## src/rtl/coco_bank_mapper.sv

```systemverilog
// coco_bank_mapper: banked cartridge ROM window mapper with a timed unlock sequence and ID/version readback
//   clock, reset             system clock, synchronous active-high reset
//   bus_valid                one-cycle strobe per completed CPU bus cycle
//   e_high, address, r_w     CPU bus phase, address and direction (1 = read)
//   data_in/data_out/data_oe register write data, readback data and its bus drive enable
//   _cts, _scs, _rom_enable  cartridge ROM select, I/O select and external ROM switch
//   _cts_out                 gated ROM select
//   baddress                 bank of the addressed window
//   _ce_flash, _ce_sram, _we memory chip enables and write enable
//   prog_armed               unlock sequence armed
module coco_bank_mapper #(
    parameter int         NUM_WINDOWS    = 2,
    parameter int         BANK_BITS      = 5,
    parameter logic [2:0] REG_BASE       = 3'b011,
    parameter int         UNLOCK_TIMEOUT = 16,
    parameter logic [3:0] FAMILY         = 4'h2,
    parameter logic [3:0] DEV_ID         = 4'h4,
    parameter logic [3:0] VERSION        = 4'h1
) (
    input  logic                 clock,
    input  logic                 reset,
    input  logic                 bus_valid,
    input  logic                 e_high,
    input  logic [15:0]          address,
    input  logic                 r_w,
    input  logic [7:0]           data_in,
    output logic [7:0]           data_out,
    output logic                 data_oe,
    input  logic                 _cts,
    input  logic                 _scs,
    input  logic                 _rom_enable,
    output logic                 _cts_out,
    output logic [BANK_BITS-1:0] baddress,
    output logic                 _ce_flash,
    output logic                 _ce_sram,
    output logic                 _we,
    output logic                 prog_armed
);
    localparam int WIN_LOG2 = NUM_WINDOWS == 4 ? 2 : NUM_WINDOWS == 2 ? 1 : 0;

    typedef enum logic [1:0] {IDLE = 2'd0, GOT_AA = 2'd1, ARMED = 2'd2} state_t;

    state_t               state, state_d;
    logic [7:0]           ctrl, ctrl_d, cnt, cnt_d;
    logic [BANK_BITS-1:0] bank [4];
    logic [BANK_BITS-1:0] bank_d [4];
    logic [3:0]           ram, ram_d;
    logic                 reg_sel, wr, ctrl_wr, lock, timeout, is_aa, keep_ctrl;
    logic [2:0]           idx;
    logic [1:0]           win;
    logic [7:0]           bank_rd;
    logic                 ce_mem;
    logic                 unused_addr;

    assign unused_addr = ^address[7:6];
    assign reg_sel     = !_scs && address[5:3] == REG_BASE;
    assign idx         = address[2:0];
    assign wr          = bus_valid && reg_sel && !r_w;
    assign lock        = ctrl[1];
    assign ctrl_wr     = wr && idx == 3'd0 && !lock;
    assign timeout     = cnt == 8'(UNLOCK_TIMEOUT - 1);
    assign is_aa       = data_in == 8'hAA;
    // $AA from IDLE/GOT_AA and $55 from GOT_AA advance the sequence without touching CTRL
    assign keep_ctrl   = is_aa || (state == GOT_AA && data_in == 8'h55);

    always_comb begin
        state_d = state;
        cnt_d   = cnt;
        ctrl_d  = ctrl;
        bank_d  = bank;
        ram_d   = ram;
        if (lock) begin
            state_d = IDLE;
            cnt_d   = '0;
        end else if (ctrl_wr) begin
            cnt_d = '0;
            if (state == ARMED) begin
                state_d = IDLE;
                ctrl_d  = data_in;
            end else begin
                state_d = is_aa ? GOT_AA : keep_ctrl ? ARMED : IDLE;
                ctrl_d  = keep_ctrl ? ctrl : {data_in[7:1], ctrl[0]};
            end
        end else if (bus_valid && state != IDLE) begin
            state_d = timeout ? IDLE : state;
            cnt_d   = timeout ? '0 : cnt + 8'd1;
        end
        for (int n = 0; n < NUM_WINDOWS; n++) begin
            if (!lock && wr && idx == 3'(4 + n)) begin
                bank_d[n] = data_in[BANK_BITS-1:0];
                ram_d[n]  = data_in[7];
            end
        end
    end

    always_ff @(posedge clock) begin
        if (reset) begin
            state <= IDLE;
            cnt   <= '0;
            ctrl  <= '0;
            ram   <= '0;
            for (int n = 0; n < 4; n++) bank[n] <= BANK_BITS'(n);
        end else begin
            state <= state_d;
            cnt   <= cnt_d;
            ctrl  <= ctrl_d;
            ram   <= ram_d;
            bank  <= bank_d;
        end
    end

    // windows beyond NUM_WINDOWS are never written and always read back as 0
    assign bank_rd  = {1'b0, idx[1:0]} < 3'(NUM_WINDOWS) ? ({ram[idx[1:0]], 7'd0} | 8'(bank[idx[1:0]])) : 8'd0;
    assign data_oe  = reg_sel && r_w && e_high;
    assign data_out = !data_oe   ? 8'd0 :
                      idx == 3'd0 ? ctrl :
                      idx == 3'd1 ? {FAMILY, DEV_ID} :
                      idx == 3'd2 ? {VERSION, 2'b00, 2'(WIN_LOG2)} :
                      idx == 3'd3 ? {6'd0, state} : bank_rd;

    // top WIN_LOG2 bits of the 14-bit cartridge offset pick the window
    assign win        = 2'(address[13:12] >> (2 - WIN_LOG2));
    assign baddress   = bank[win];
    assign ce_mem     = !_cts || (ctrl[0] && !r_w && address[15:14] == 2'b11 && address[15:8] != 8'hFF);
    assign _ce_flash  = !(ce_mem && !ram[win]);
    assign _ce_sram   = !(ce_mem && ram[win]);
    assign _we        = !(!r_w && e_high);
    assign _cts_out   = !(_rom_enable && !_cts);
    assign prog_armed = state == ARMED;
endmodule

```

## config.mk

```make
export PLATFORM = asap7
export DESIGN_NAME = coco_bank_mapper
export DESIGN_NICKNAME = d
export VERILOG_FILES = /design/src/rtl/coco_bank_mapper.sv
export SDC_FILE = /design/constraint.sdc
export NUM_CORES = 1
export LEC_CHECK = 0
export ABC_AREA = 1
export BUFFER_PORTS_ARGS = -buffer_cell BUFx2_ASAP7_75t_R
export CORE_AREA = 1.5 1.5 9.3 9.5
export CORNER = BC
export DETAILED_ROUTE_END_ITERATION = 10
export DIE_AREA = 0 0 10.8 11
export GPL_ROUTABILITY_DRIVEN = 0
export PLACE_DENSITY_LB_ADDON = 0.2
export SLEW_MARGIN = 25
export SYNTH_ARGS = -nofsm -noshare
export SYNTH_HDL_FRONTEND = slang
export SYNTH_SLANG_ARGS = --single-unit
```

## constraint.sdc

```tcl
# times in ps, capacitances in fF
create_clock -name clock -period 200 [get_ports clock]
set_clock_uncertainty 5 [all_clocks]
set_input_delay 10 -clock clock [delete_from_list [all_inputs] [get_ports clock]]
set_output_delay 10 -clock clock [all_outputs]
set_load 0.5 [all_outputs]
```

## asap7_excerpts/config.mk

```make
# Some lines of asap7/config.mk
# A value set with ?= is a default, which the design's own settings replace.
export DONT_USE_CELLS          = *x1p*_ASAP7* *xp*_ASAP7*
export DONT_USE_CELLS          += SDF* ICG*
export IO_PLACER_H             ?= M4
export IO_PLACER_V             ?= M5
export PLACE_DENSITY ?= 0.60
export MIN_ROUTING_LAYER       ?= M2
export MIN_CLK_ROUTING_LAYER   ?= M4
export MAX_ROUTING_LAYER       ?= M7
```

## asap7_excerpts/tech.lef

```lef
# Some lines of asap7/lef/asap7_tech_1x_201209.lef
LAYER M2
  TYPE ROUTING ;
  DIRECTION HORIZONTAL ;
  WIDTH 0.018 ;
  PITCH 0.045 0.036 ;
END M2
LAYER M3
  TYPE ROUTING ;
  DIRECTION VERTICAL ;
  PITCH 0.036 ;
  WIDTH 0.018 ;
END M3
LAYER M4
  TYPE ROUTING ;
  DIRECTION HORIZONTAL ;
  PITCH 0.048 ;
  WIDTH 0.024 ;
END M4
LAYER M5
  TYPE ROUTING ;
  DIRECTION VERTICAL ;
  PITCH 0.048 ;
  WIDTH 0.024 ;
END M5
LAYER M6
  TYPE ROUTING ;
  DIRECTION HORIZONTAL ;
  PITCH 0.064 ;
  WIDTH 0.032 ;
END M6
LAYER M7
  TYPE ROUTING ;
  DIRECTION VERTICAL ;
  PITCH 0.064 ;
  WIDTH 0.032 ;
  TYPE ROUTING ;
  DIRECTION VERTICAL ;
END M7
# Some lines of asap7/lef/asap7sc7p5t_28_R_1x_220121a.lef
SITE asap7sc7p5t
  CLASS CORE ;
  SIZE 0.054 BY 0.270 ;
END asap7sc7p5t
```

## asap7_excerpts/setRC.tcl

```tcl
# Some lines of asap7/setRC.tcl
# Resistance in kohm and capacitance in fF, per um of wire. Final timing uses extracted values instead.
set_layer_rc -layer M2 -resistance 4.62311E-02 -capacitance 1.84542E-01
set_layer_rc -layer M3 -resistance 3.63251E-02 -capacitance 1.53955E-01
set_layer_rc -layer M4 -resistance 2.03083E-02 -capacitance 1.89434E-01
set_layer_rc -layer M5 -resistance 1.93005E-02 -capacitance 1.71593E-01
set_layer_rc -layer M6 -resistance 1.18619E-02 -capacitance 1.76146E-01
set_layer_rc -layer M7 -resistance 1.25311E-02 -capacitance 1.47030E-01
set_wire_rc -signal -resistance 3.23151E-02 -capacitance 1.73323E-01
set_wire_rc -clock -resistance 5.13971E-02 -capacitance 1.44549E-01
```

## asap7_excerpts/cells.lib

```liberty
/* Parts of the Liberty data used for synthesis and timing (excerpt, values as in the source).
   Cells: for some kinds of gate, the type with the most total area after synthesis of run 1. Some
   cells of the worst setup path after layout of run 1 are included. Delay tables are given for some
   arcs of that path, cut to the rows and columns near its slews and loads. Where several tables fit
   an arc's edges, the slowest sets its delay; tables that set no delay on this path are left out.
   The other tables are samples, cut to their first index points. Units and nominal conditions, the
   same in each file, are given once. Other cells, attributes and tables are omitted. */
/* asap7/lib/NLDM/asap7sc7p5t_AO_RVT_FF_nldm_211120.lib.gz */
library (asap7sc7p5t_AO_RVT_FF_nldm_211120) {
  delay_model : table_lookup;
  capacitive_load_unit (1,ff);
  leakage_power_unit : "1pW";
  time_unit : "1ps";
  voltage_unit : "1V";
  nom_temperature : 0;
  nom_voltage : 0.77;
  operating_conditions (PVT_0P77V_0C) {
    process : 1;
    temperature : 0;
    voltage : 0.77;
  }
  lu_table_template (delay_template_7x7_x1) {
    variable_1 : input_net_transition;
    variable_2 : total_output_net_capacitance;
  }
  cell (AO21x1_ASAP7_75t_R) {
    area : 0.08748;
    leakage_power () {
      value : 82.0151;
    }
    pin (Y) {
      direction : output;
      function : "(A1 * A2) + (B)";
      timing () {
        related_pin : "B";
        timing_sense : positive_unate;
        timing_type : combinational;
        when : "(!A1 * A2)";
        cell_rise (delay_template_7x7_x1) {
          index_1 ("5, 10");
          index_2 ("0.72, 1.44");
          values ( \
            "10.343, 12.4777", \
            "11.8318, 13.9384" \
          );
        }
      }
    }
    pin (A1) {
      direction : input;
      capacitance : 0.620008;
    }
    pin (A2) {
      direction : input;
      capacitance : 0.634173;
    }
    pin (B) {
      direction : input;
      capacitance : 0.634463;
    }
  }
}
/* asap7/lib/NLDM/asap7sc7p5t_INVBUF_RVT_FF_nldm_220122.lib.gz */
library (asap7sc7p5t_INVBUF_RVT_FF_nldm_211120) {
  lu_table_template (delay_template_7x7_x1) {
    variable_1 : input_net_transition;
    variable_2 : total_output_net_capacitance;
  }
  cell (BUFx2_ASAP7_75t_R) {
    area : 0.0729;
    pin (Y) {
      direction : output;
      function : "A";
      timing () {
        related_pin : "A";
        timing_sense : positive_unate;
        timing_type : combinational;
        cell_rise (delay_template_7x7_x1) {
          index_1 ("10, 20");
          index_2 ("1.44, 2.88");
          values ( \
            "14.375, 16.6819", \
            "17.1077, 19.4002" \
          );
        }
      }
    }
    pin (A) {
      direction : input;
      capacitance : 0.577042;
    }
  }
  cell (INVx1_ASAP7_75t_R) {
    area : 0.04374;
    leakage_power () {
      value : 32.6162;
    }
    pin (Y) {
      direction : output;
      function : "!A";
      timing () {
        related_pin : "A";
        timing_sense : negative_unate;
        timing_type : combinational;
        cell_rise (delay_template_7x7_x1) {
          index_1 ("10, 20");
          index_2 ("1.44, 2.88, 5.76, 11.52");
          values ( \
            "8.77241, 12.5882, 20.1878, 35.2695", \
            "11.5546, 16.0743, 23.6779, 38.7117" \
          );
        }
      }
    }
    pin (A) {
      direction : input;
      capacitance : 0.683716;
    }
  }
}
/* asap7/lib/NLDM/asap7sc7p5t_OA_RVT_FF_nldm_211120.lib.gz */
library (asap7sc7p5t_OA_RVT_FF_nldm_211120) {
  lu_table_template (delay_template_7x7_x1) {
    variable_1 : input_net_transition;
    variable_2 : total_output_net_capacitance;
  }
  cell (OAI21x1_ASAP7_75t_R) {
    area : 0.11664;
    pin (Y) {
      direction : output;
      function : "(!A1 * !A2) + (!B)";
      timing () {
        related_pin : "A2";
        timing_sense : negative_unate;
        timing_type : combinational;
        cell_fall (delay_template_7x7_x1) {
          index_1 ("10, 20");
          index_2 ("1.44, 2.88");
          values ( \
            "8.62288, 11.5487", \
            "10.1542, 13.3661" \
          );
        }
      }
    }
    pin (A1) {
      direction : input;
      capacitance : 1.23921;
    }
    pin (A2) {
      direction : input;
      capacitance : 1.07892;
    }
    pin (B) {
      direction : input;
      capacitance : 1.37889;
    }
  }
}
/* asap7/lib/NLDM/asap7sc7p5t_SIMPLE_RVT_FF_nldm_211120.lib.gz */
library (asap7sc7p5t_SIMPLE_RVT_FF_nldm_250407) {
  lu_table_template (delay_template_7x7) {
    variable_1 : input_net_transition;
    variable_2 : total_output_net_capacitance;
  }
  cell (AND4x2_ASAP7_75t_R) {
    area : 0.11664;
    pin (Y) {
      direction : output;
      function : "(A * B * C * D)";
      timing () {
        related_pin : "A";
        timing_sense : positive_unate;
        timing_type : combinational;
        cell_rise (delay_template_7x7) {
          index_1 ("10, 20, 40, 80");
          index_2 ("1.44, 2.88");
          values ( \
            "25.0184, 28.2908", \
            "27.6553, 30.9214", \
            "32.4996, 35.8135", \
            "39.3412, 42.6134" \
          );
        }
      }
    }
    pin (A) {
      direction : input;
      capacitance : 0.656848;
    }
    pin (B) {
      direction : input;
      capacitance : 0.613642;
    }
    pin (C) {
      direction : input;
      capacitance : 0.611367;
    }
    pin (D) {
      direction : input;
      capacitance : 0.629098;
    }
  }
  cell (NAND2x1_ASAP7_75t_R) {
    area : 0.08748;
    cell_leakage_power : 73.0228;
    leakage_power () {
      value : 73.0228;
    }
    pin (Y) {
      direction : output;
      function : "(!A) + (!B)";
    }
    pin (A) {
      direction : input;
      capacitance : 1.07898;
    }
    pin (B) {
      direction : input;
      capacitance : 1.08055;
    }
  }
  cell (NOR2x1_ASAP7_75t_R) {
    area : 0.08748;
    cell_leakage_power : 45.8729;
    leakage_power () {
      value : 45.8729;
    }
    pin (Y) {
      direction : output;
      function : "(!A * !B)";
    }
    pin (A) {
      direction : input;
      capacitance : 1.08944;
    }
    pin (B) {
      direction : input;
      capacitance : 1.10419;
    }
  }
}
/* asap7/lib/NLDM/asap7sc7p5t_SEQ_RVT_FF_nldm_220123.lib */
library (asap7sc7p5t_SEQ_RVT_FF_nldm_220123) {
  lu_table_template (delay_template_7x7) {
    variable_1 : input_net_transition;
    variable_2 : total_output_net_capacitance;
  }
  power_lut_template (passive_power_template_7x1) {
    variable_1 : input_transition_time;
  }
  cell (DFFHQNx1_ASAP7_75t_R) {
    area : 0.2916;
    leakage_power () {
      value : 150.698;
    }
    pin (QN) {
      direction : output;
      function : "IQN";
      timing () {
        related_pin : "CLK";
        timing_sense : non_unate;
        timing_type : rising_edge;
        cell_fall (delay_template_7x7) {
          index_1 ("10, 20, 40");
          index_2 ("1.44, 2.88, 5.76");
          values ( \
            "37.3171, 43.095, 51.954", \
            "40.0331, 45.8049, 54.6668", \
            "43.9543, 49.7248, 58.5865" \
          );
        }
      }
    }
    pin (CLK) {
      direction : input;
      capacitance : 0.52201;
      internal_power () {
        when : "(!D * !QN)";
        fall_power (passive_power_template_7x1) {
          index_1 ("5, 10, 20");
          values ( \
            "0.729938, 0.724046, 0.718802" \
          );
        }
      }
    }
    pin (D) {
      direction : input;
      capacitance : 0.62135;
    }
    ff (IQN,IQNN) {
      clocked_on : "CLK";
      next_state : "!D";
    }
  }
}
```

# Yosys cells after proc, flatten, opt, wreduce, memory -nomap -nowiden
# Cells that the tools add are included.
# W data, S select, Z words.
# word_totals
ram_bits	0
out_inout_bits	19
rom_bits	0
word_cells	99
input_bits	32
latchBits	0
regBits	30
mem_count	0
# op_classes
bitwise	4
multipliers	0
n_shift	0
n_div	0
eq_ne	14
n_mux	27
reduce_logical	39
addsub	1
n_lt_le_gt_ge	5
# op_table
operator	count
$mux W8	9
$bmux W5 S2	2
$mux W5	4
$logic_and A1 B1 Y1	19
$mux W2	8
$eq A3 B2 Y1 const B	3
$logic_not A1 Y1	9
$add A8 B1 Y8 const B	1
$eq A8 B4 Y1 const B	1
$eq A8 B7 Y1 const B	1
$eq A8 B8 Y1 const B	1
$ne A8 B8 Y1 const B	1
$or A8 B5 Y8	1
$eq A3 B3 Y1 const B	2
$ge A3 B3 Y1 const B	2
$reduce_and A3 Y1	2
$reduce_bool A2 Y1	3
$eq A2 B2 Y1 const B	2
$eq A3 B1 Y1 const B	1
$logic_not A3 Y1	1
$lt A1 B3 Y1 const B	1
$lt A2 B3 Y1 const B	1
$mux W1	3
$not A1 Y3	1
other kinds (10)	11

# Logic depth before layout (Yosys ltp)
# Gate-level depths: netlist of run 1.
# logic_depth
depth_word	11
ltp_mapped	8
ltp_nobuf	8

# Worst setup path before layout of run 1
# No wires, ideal clock.
# synth_path
path_type	reg2reg
from	register state[1]
to	register ctrl[3]
slack_ps	20.4
arrival_time_ps	159.4
path_buffers	0
stages_incl_launch_ff	9
setup_ps	15.1
period_less_slack_ps	179.6
path_cell_list	DFFHQNx1 INVx2 NAND2x1 NAND2x1 NOR2x1 NAND2x1 NAND2x2 OA21x2 NOR2x2
# synth_between
elab_chain_len	5
# synth_rtl
item	line	text
from (decl)	43	state_t state, state_d;
from (signal assigned)	104	state <= state_d;
$eq A2 B1 Y1	64	assign keep_ctrl = is_aa || (state == GOT_AA && data_in == 8'h55);
$logic_and A1 B1 Y1	64	
$logic_or A1 B1 Y1	64	
$ne A2 B2 Y1 (no line)	-	
$reduce_and A3 Y1 (no line)	-	
to (signal assigned)	106	ctrl <= ctrl_d;
to (decl)	44	logic [7:0] ctrl, ctrl_d, cnt, cnt_d;
# Several ways; a longest one is shown, not always the timed one.
# A chain may end at the register's enable or synchronous reset.

# Worst setup path in the final report of run 1
# layout_path
from	register state[0]
to	output data_out[0]
# layout_between
elab_chain_len	5
# layout_rtl
item	line	text
$mux W8	119	idx == 3'd3 ? {6'd0, state} : bank_rd;
$mux W8	118	idx == 3'd2 ? {VERSION, 2'b00, 2'(WIN_LOG2)} :
$mux W8	117	idx == 3'd1 ? {FAMILY, DEV_ID} :
$mux W8	116	idx == 3'd0 ? ctrl :
$mux W8	115	assign data_out = !data_oe ? 8'd0 :
to (decl)	27	output logic [7:0] data_out,
# No other way between the ends.

# The excerpt's cells in the synthesized netlist of run 1
# synth_cell_usage
cell	count	area_um2
DFFHQNx1	30	8.748
NOR2x1	51	4.461
NAND2x1	28	2.449
AO21x1	26	2.274
INVx1	48	2.100
OAI21x1	11	1.283
BUFx2	7	0.510
AND4x2	1	0.117
types not in the excerpt (21)	89	10.687
total	291	32.630

# Cell delays on the worst setup path of the routed design of run 1
# With extracted wires. A load is pins plus wire; the timer also models wire resistance, so a delay can differ from the table's value at that load.
# layout_launch
path_type	reg2out
launch_clk_at_ps	36.7
# layout_path_arcs
cell	arc	edge_in_out	input_wire_delay_ps	input_transition_ps	load_cap_fF	arc_delay_ps
DFFHQNx1	CLK to QN	rise to fall	0.0	20.6	1.46	40.2
INVx1	A to Y	fall to rise	0.1	17.5	3.02	15.4
AND4x2	A to Y	rise to rise	0.4	22.0	0.82	26.7
AO21x1	B to Y	rise to rise	0.1	9.9	1.12	13.0
OAI21x1	A2 to Y	rise to fall	0.0	10.2	1.54	8.8
AOI21x1	A2 to Y	fall to rise	0.2	16.3	0.72	9.9
BUFx2	A to Y	rise to rise	0.1	14.8	0.83	14.7
# layout_path_end
arrival_time_ps	166.3
required_ps	185.0
slack_ps	18.7

==> results.cfg, run 1 <==
[yosys]
ys_ff_latch = 30
ys_types = 29
syn_nets = 323
syn_inst = 291
synth-seq-area-share_pct = 26.81
syn_area_um2 = 32.63
yosysWarnings = 1
syn_area_per_cell_um2 = 0.1121

[clocking]
cts_root_buffer = BUFx2
clk_pin_slew_worst_paths_ps = 22
htree_levels = 2
clk_latency_ps = 37
cts.sinks = 30
cts_tree = done
cts_buffer_depth = 2
cts_resized = 0
numCtsBuffers = 5

[place]
place_hpwl_um = 540.2
portBuffers = 48
pre_cts_slack_ps = 16.64

[finish]
syn_to_final_growth_pct = 19.44
fillerInstances = 378
multi_input_area_um2 = 20.57
most-common-layout-cells = BUFx2 (64), NOR2x1 (51), INVx1 (48)
layout_commonest_cell = BUFx2
layout-drive-gt1-share_pct = 29.66
nets = 385
seq_area_um2 = 8.748
diodes = 0

[critical_path]
crit_path_max_incr_delay_ps = 40
cp_max_fo = 3
cp.arrival_ps = 166
critPathKind = reg2out
slowest_stage = DFFHQNx1
crit_family = flip-flops
startpoint_type = register
path_cells = INVx1 > AND4x2 > AO21x1 > OAI21x1 > AOI21x1 > BUFx2
crit_required_ps = 185
end_kind = output pin
path_buf_inv = 2

[power]
p_leak_nw = 23.74
power.density_nw_per_um2 = 11600
peakVddDrop_mv = 2.935

[global_route]
grt_pass1_wl_um = 1044
grt_usage_pct = 6.819
overflow = 0
grt_max_degree = 19
grt_pass1_vias = 2268

[die]
ios = 51
dieHeight_um = 11
initial_core_util_pct = 53.59
rows = 29
die_w_um = 10.80
core_um2 = 60.89
dieArea_um2 = 118.8

[routing]
drc_errors = 0
drt_first_pass_iters = 2
routed_via_density = 5.976
ant_nets = 0
vias = 2462
wl_per_cell_um = 1.587
drt_iter0_drc = 23
wl_um = 654

[sta]
worst_slack_ps = 18.72
period_minus_slack_ps = 181.3
tns_ps = 0
fmax_mhz = 5516
hold_viol = 0
rsz0062_at_grt = no
slew_headroom_pct = 74.50
worst_slew_pin_slew_ps = 81.60
fin_crit_sh_pct = 90.64
finalMaxSlewViolations = 0
setup_violations = 0

[status]
status = complete, no violations

[min_path]
hold_path.class = in2reg

[job]
cap_viol_max_count = 0
[sequential cells by signal, indices dropped and copies added (netlist names)]
| name | cells |
|---|---|
| ctrl | 8 |
| bank | 10 |
| cnt | 8 |
| state | 2 |
| ram | 2 |
[tightest hold or removal path, cell delays in order]
cell	delay, ps
BUFx2	13
INVx1	12
AO21x1	16
NOR2x1	6
[final cells by class]
cell class	instances	area share, %
Clock buffer	8	1.833
Inverter	52	6.210
Multi-Input combinational cell	199	52.79
Sequential cell	30	22.45
Tap cell	58	4.340
Timing Repair Buffer	65	12.38
[logic make-up (layout without fill, tap and decap cells)]
kind of cell | count (synthesis) | count (layout) | share of synthesized area (%)
compound gates | 69 | 69 | 22.79
buf+inv | 62 | 125 | 10.14
flops | 30 | 30 | 26.81
simple gates | 129 | 129 | 39.77
xor+xnor | 1 | 1 | 0.4915
[cell usage after synthesis]
library cell	number	share of area, %
BUFx3	1	0.27
AO22x1	3	1.2
NAND2x2	2	0.89
AOI211x1	2	1.1
AOI221x1	1	0.63
NOR2x1	51	14
NOR3x2	2	1.8
INVx1	48	6.4
NOR2x2	2	0.89
INVx2	3	0.54
AO21x1	26	7.0
AND3x1	14	3.8
DFFHQNx1	30	27
AND4x1	4	1.3
OA21x2	9	2.8
AND2x2	10	2.7
OR2x2	1	0.27
OAI21x1	11	3.9
BUFx6f	2	0.89
AOI22x1	1	0.45
AND4x2	1	0.36
NAND2x1	28	7.5
XOR2x2	1	0.49
NAND3x1	12	5.9
OR4x1	1	0.31
AOI21x1	16	5.7
INVx8	1	0.45
NOR3x1	1	0.49
BUFx2	7	1.6
[metrics by stage]
step | utilization (%) | cells | hold slack (ps) | instance area [µm²] | power (W)
after CTS | 63.63 | 409 | 0.1436 | 38.74 | 0.0004534
after detailed placement | 61.37 | 392 | 28.34 | 37.37 | 0.0003070
after floorplan | - | 291 | 7.780 | 32.63 | 0.0002847
final | 64.01 | 412 | 0.2028 | 38.97 | 0.0004520
after global routing | 64.01 | 412 | 0.2261 | 38.97 | 0.0004650
after global placement | 61.37 | 392 | 28.26 | 37.37 | 0.0003066
[metal layers]
layer  wire, µm  GRT usage (%)  share of wire (%)
M4           63          2.193                9.6
M3          293          12.77                 45
M6            0              0                  0
M5           18          2.144                2.8
M7            0              0                  0
M2          278          16.17                 43
[power by group]
group           total, W  switching (W)  internal [W]
combinational  0.0000763      0.0000459     0.0000304
sequential      0.000225    0.000000196      0.000225
clock           0.000151      0.0000813     0.0000694
total           0.000452       0.000127      0.000325
[path summary, 6_finish.rpt]
check	start	to	slack [ps]	cells after the start
max	state[0]	data_out[0]	19	6
min	data_in[4]	bank[14]	0.2	4
max reg2reg	ctrl[1]	bank[14]	19	5
min reg2reg	bank[10]	bank[10]	31	1
[repair_timing]
item,in CTS,in global routing
setup buffers,0,1
endpoints found under the setup margin,0,1
endpoints found under the hold margin,8,2
hold buffers,9,2
Power figures use the tool's default switching activity.
==> run 2: changes to the inputs <==
==> constraint.sdc (replaced) <==
# times in ps, capacitances in fF
create_clock -name clock -period 200 [get_ports clock]
set_clock_uncertainty 5 [all_clocks]
set_input_delay 20 -clock clock [delete_from_list [all_inputs] [get_ports clock]]
set_output_delay 20 -clock clock [all_outputs]
set_load 0.5 [all_outputs]
==> run 2 against run 1 <==
Worst hold slack improved by 3.8 ps. Highest routed layer unchanged. Final cell count decreased by 1.2%. Combinational power is 2% lower. First-iteration DRC count rose by 30%. Routed wire length is 2.9% lower. Die area unchanged. Total power up 5.8%. Maximum frequency fell by 4.6%. Setup slack got worse by 8.6 ps. Sequential share of layout area is 0.059 points higher.
==> results.cfg, run 2 (synthesis gave the netlist of run 1 again) <==
[routing]
route.m3.wl_um = 273
wl_per_cell_um = 1.560
m2Wirelength_um = 283
drt_first_pass_iters = 3
routed_via_density = 6.010
drt_iter0_drc = 30
dr_wl_m4_um = 60
drc_errors = 0
wl_um = 635
vias = 2446
ant_nets = 0

[min_path]
worstHoldPathCells = 3
hold_path.class = in2reg
hold_start = data_in[3]
hold_end = ctrl[3]

[sta]
tns_ps = 0
worst_slew_pin_slew_ps = 78.94
period_minus_slack_ps = 189.9
slew_headroom_pct = 75.33
finalMaxSlewViolations = 0
setup_violations = 0
hold-worst-slack_ps = 4.038
fin_crit_sh_pct = 94.96
fmax_mhz = 5265
hold_viol = 0
rsz0062_at_grt = no

[critical_path]
slowest_stage = DFFHQNx1
crit_path_max_incr_delay_ps = 43
reg2reg_from = ctrl[1]
path_cells = BUFx3 > OR4x1 > AO21x1 > AOI21x1 > BUFx2
cp_max_fo = 2
startpoint_type = register
crit_family = flip-flops
end_kind = output pin
crit_required_ps = 175
timing.rr.end = bank[17]
path_buf_inv = 2
critPathKind = reg2out
cp.arrival_ps = 165
rrSetupSlack_ps = 20
reg2regPathDepth = 5

[global_route]
grt_usage_pct = 6.754
grt_max_degree = 14
grt_pass1_wl_um = 1037
grt_pass1_vias = 2246
overflow = 0

[power]
peakVddDrop_mv = 3.644
power.density_nw_per_um2 = 12310
finalPower_w = 0.0004784
p_leak_nw = 23.89

[die]
rows = 29
core_um2 = 60.89
ios = 51
die_w_um = 10.80
dieHeight_um = 11
dieArea_um2 = 118.8
initial_core_util_pct = 53.59

[finish]
nets = 381
most-common-layout-cells = BUFx2 (56), NOR2x1 (51), INVx1 (47)
layout-drive-gt1-share_pct = 28.94
reg_top3 = bank x10, cnt x8, ctrl x8
regMostFlops = bank
syn_to_final_growth_pct = 19.12
largest_reg_flops = 10
layout_commonest_cell = BUFx2
diodes = 0

[clocking]
cts_root_buffer = BUFx2
cts.sinks = 30
clk_latency_ps = 37
cts_buffer_depth = 2
clk_pin_slew_worst_paths_ps = 21
cts_tree = done
numCtsBuffers = 5
htree_levels = 2

[job]
cap_viol_max_count = 0

[place]
place_hpwl_um = 536.5
portBuffers = 48

[status]
status = complete, no violations
## run 2: metal layers
metal / share of wire (%) / track usage, % / vias up
M1: - / - / 1042
M2: 45 / 16.65 / 1282
M3: 43 / 12.13 / 107
M4: 9.4 / 2.297 / 15
M5: 2.8 / 2.006 / 0
M6: 0 / 0 / 0
M7: 0 / 0 / -
## run 2: metrics by stage
stage	util, %	cells	cell area [µm²]	worst slack (ps)
after global placement	61.95	396	37.72	17.84
after floorplan	-	291	32.63	20.44
after detailed placement	61.95	396	37.72	16.53
after global routing	63.84	407	38.87	3.251
after CTS	63.82	407	38.86	7.173
final	63.84	407	38.87	10.08
## run 2: final cells by class
type,instances,area [µm²]
Fill cell,365,22.02
Clock buffer,7,0.8311
Multi-Input combinational cell,199,20.57
Sequential cell,30,8.748
Tap cell,58,1.691
Timing Repair Buffer,61,4.593
Inverter,52,2.435
## run 2: what timing repair did
action	4_1_cts	5_1_grt
endpoints found under the hold margin	3	0
pin swaps	0	0
setup endpoints to repair	1	1
setup buffers	1	0
resized for setup	0	1
hold buffers	3	0
## run 2: power breakdown
group / total, W / internal [W] / leakage (nW) / switching (W)
clock network: 0.000178 / 0.000101 / 0.674 / 0.0000776
logic: 0.0000749 / 0.0000294 / 18.3 / 0.0000455
registers: 0.000225 / 0.000225 / 4.91 / 0.000000195
total: 0.000478 / 0.000355 / 23.9 / 0.000123
## run 2: worst max path at each step
stage                           from           to  slack (ps)  cells after the start
after floorplan             state[1]      ctrl[3]          20                      8
after global placement    address[0]  data_out[3]          18                      8
after detailed placement  address[0]  data_out[3]          17                      8
after CTS                   state[0]  data_out[0]           7                      6
after global routing        state[0]  data_out[0]           3                      6
final                       state[1]  data_out[1]          10                      5
## run 2: worst reg2reg max path, stage delays in order, from the launching register on
cell and delay (ps):
DFFHQNx1 47, NAND3x1 26, NOR2x1 18, AND3x1 41, AO21x1 29, NOR2x1 7
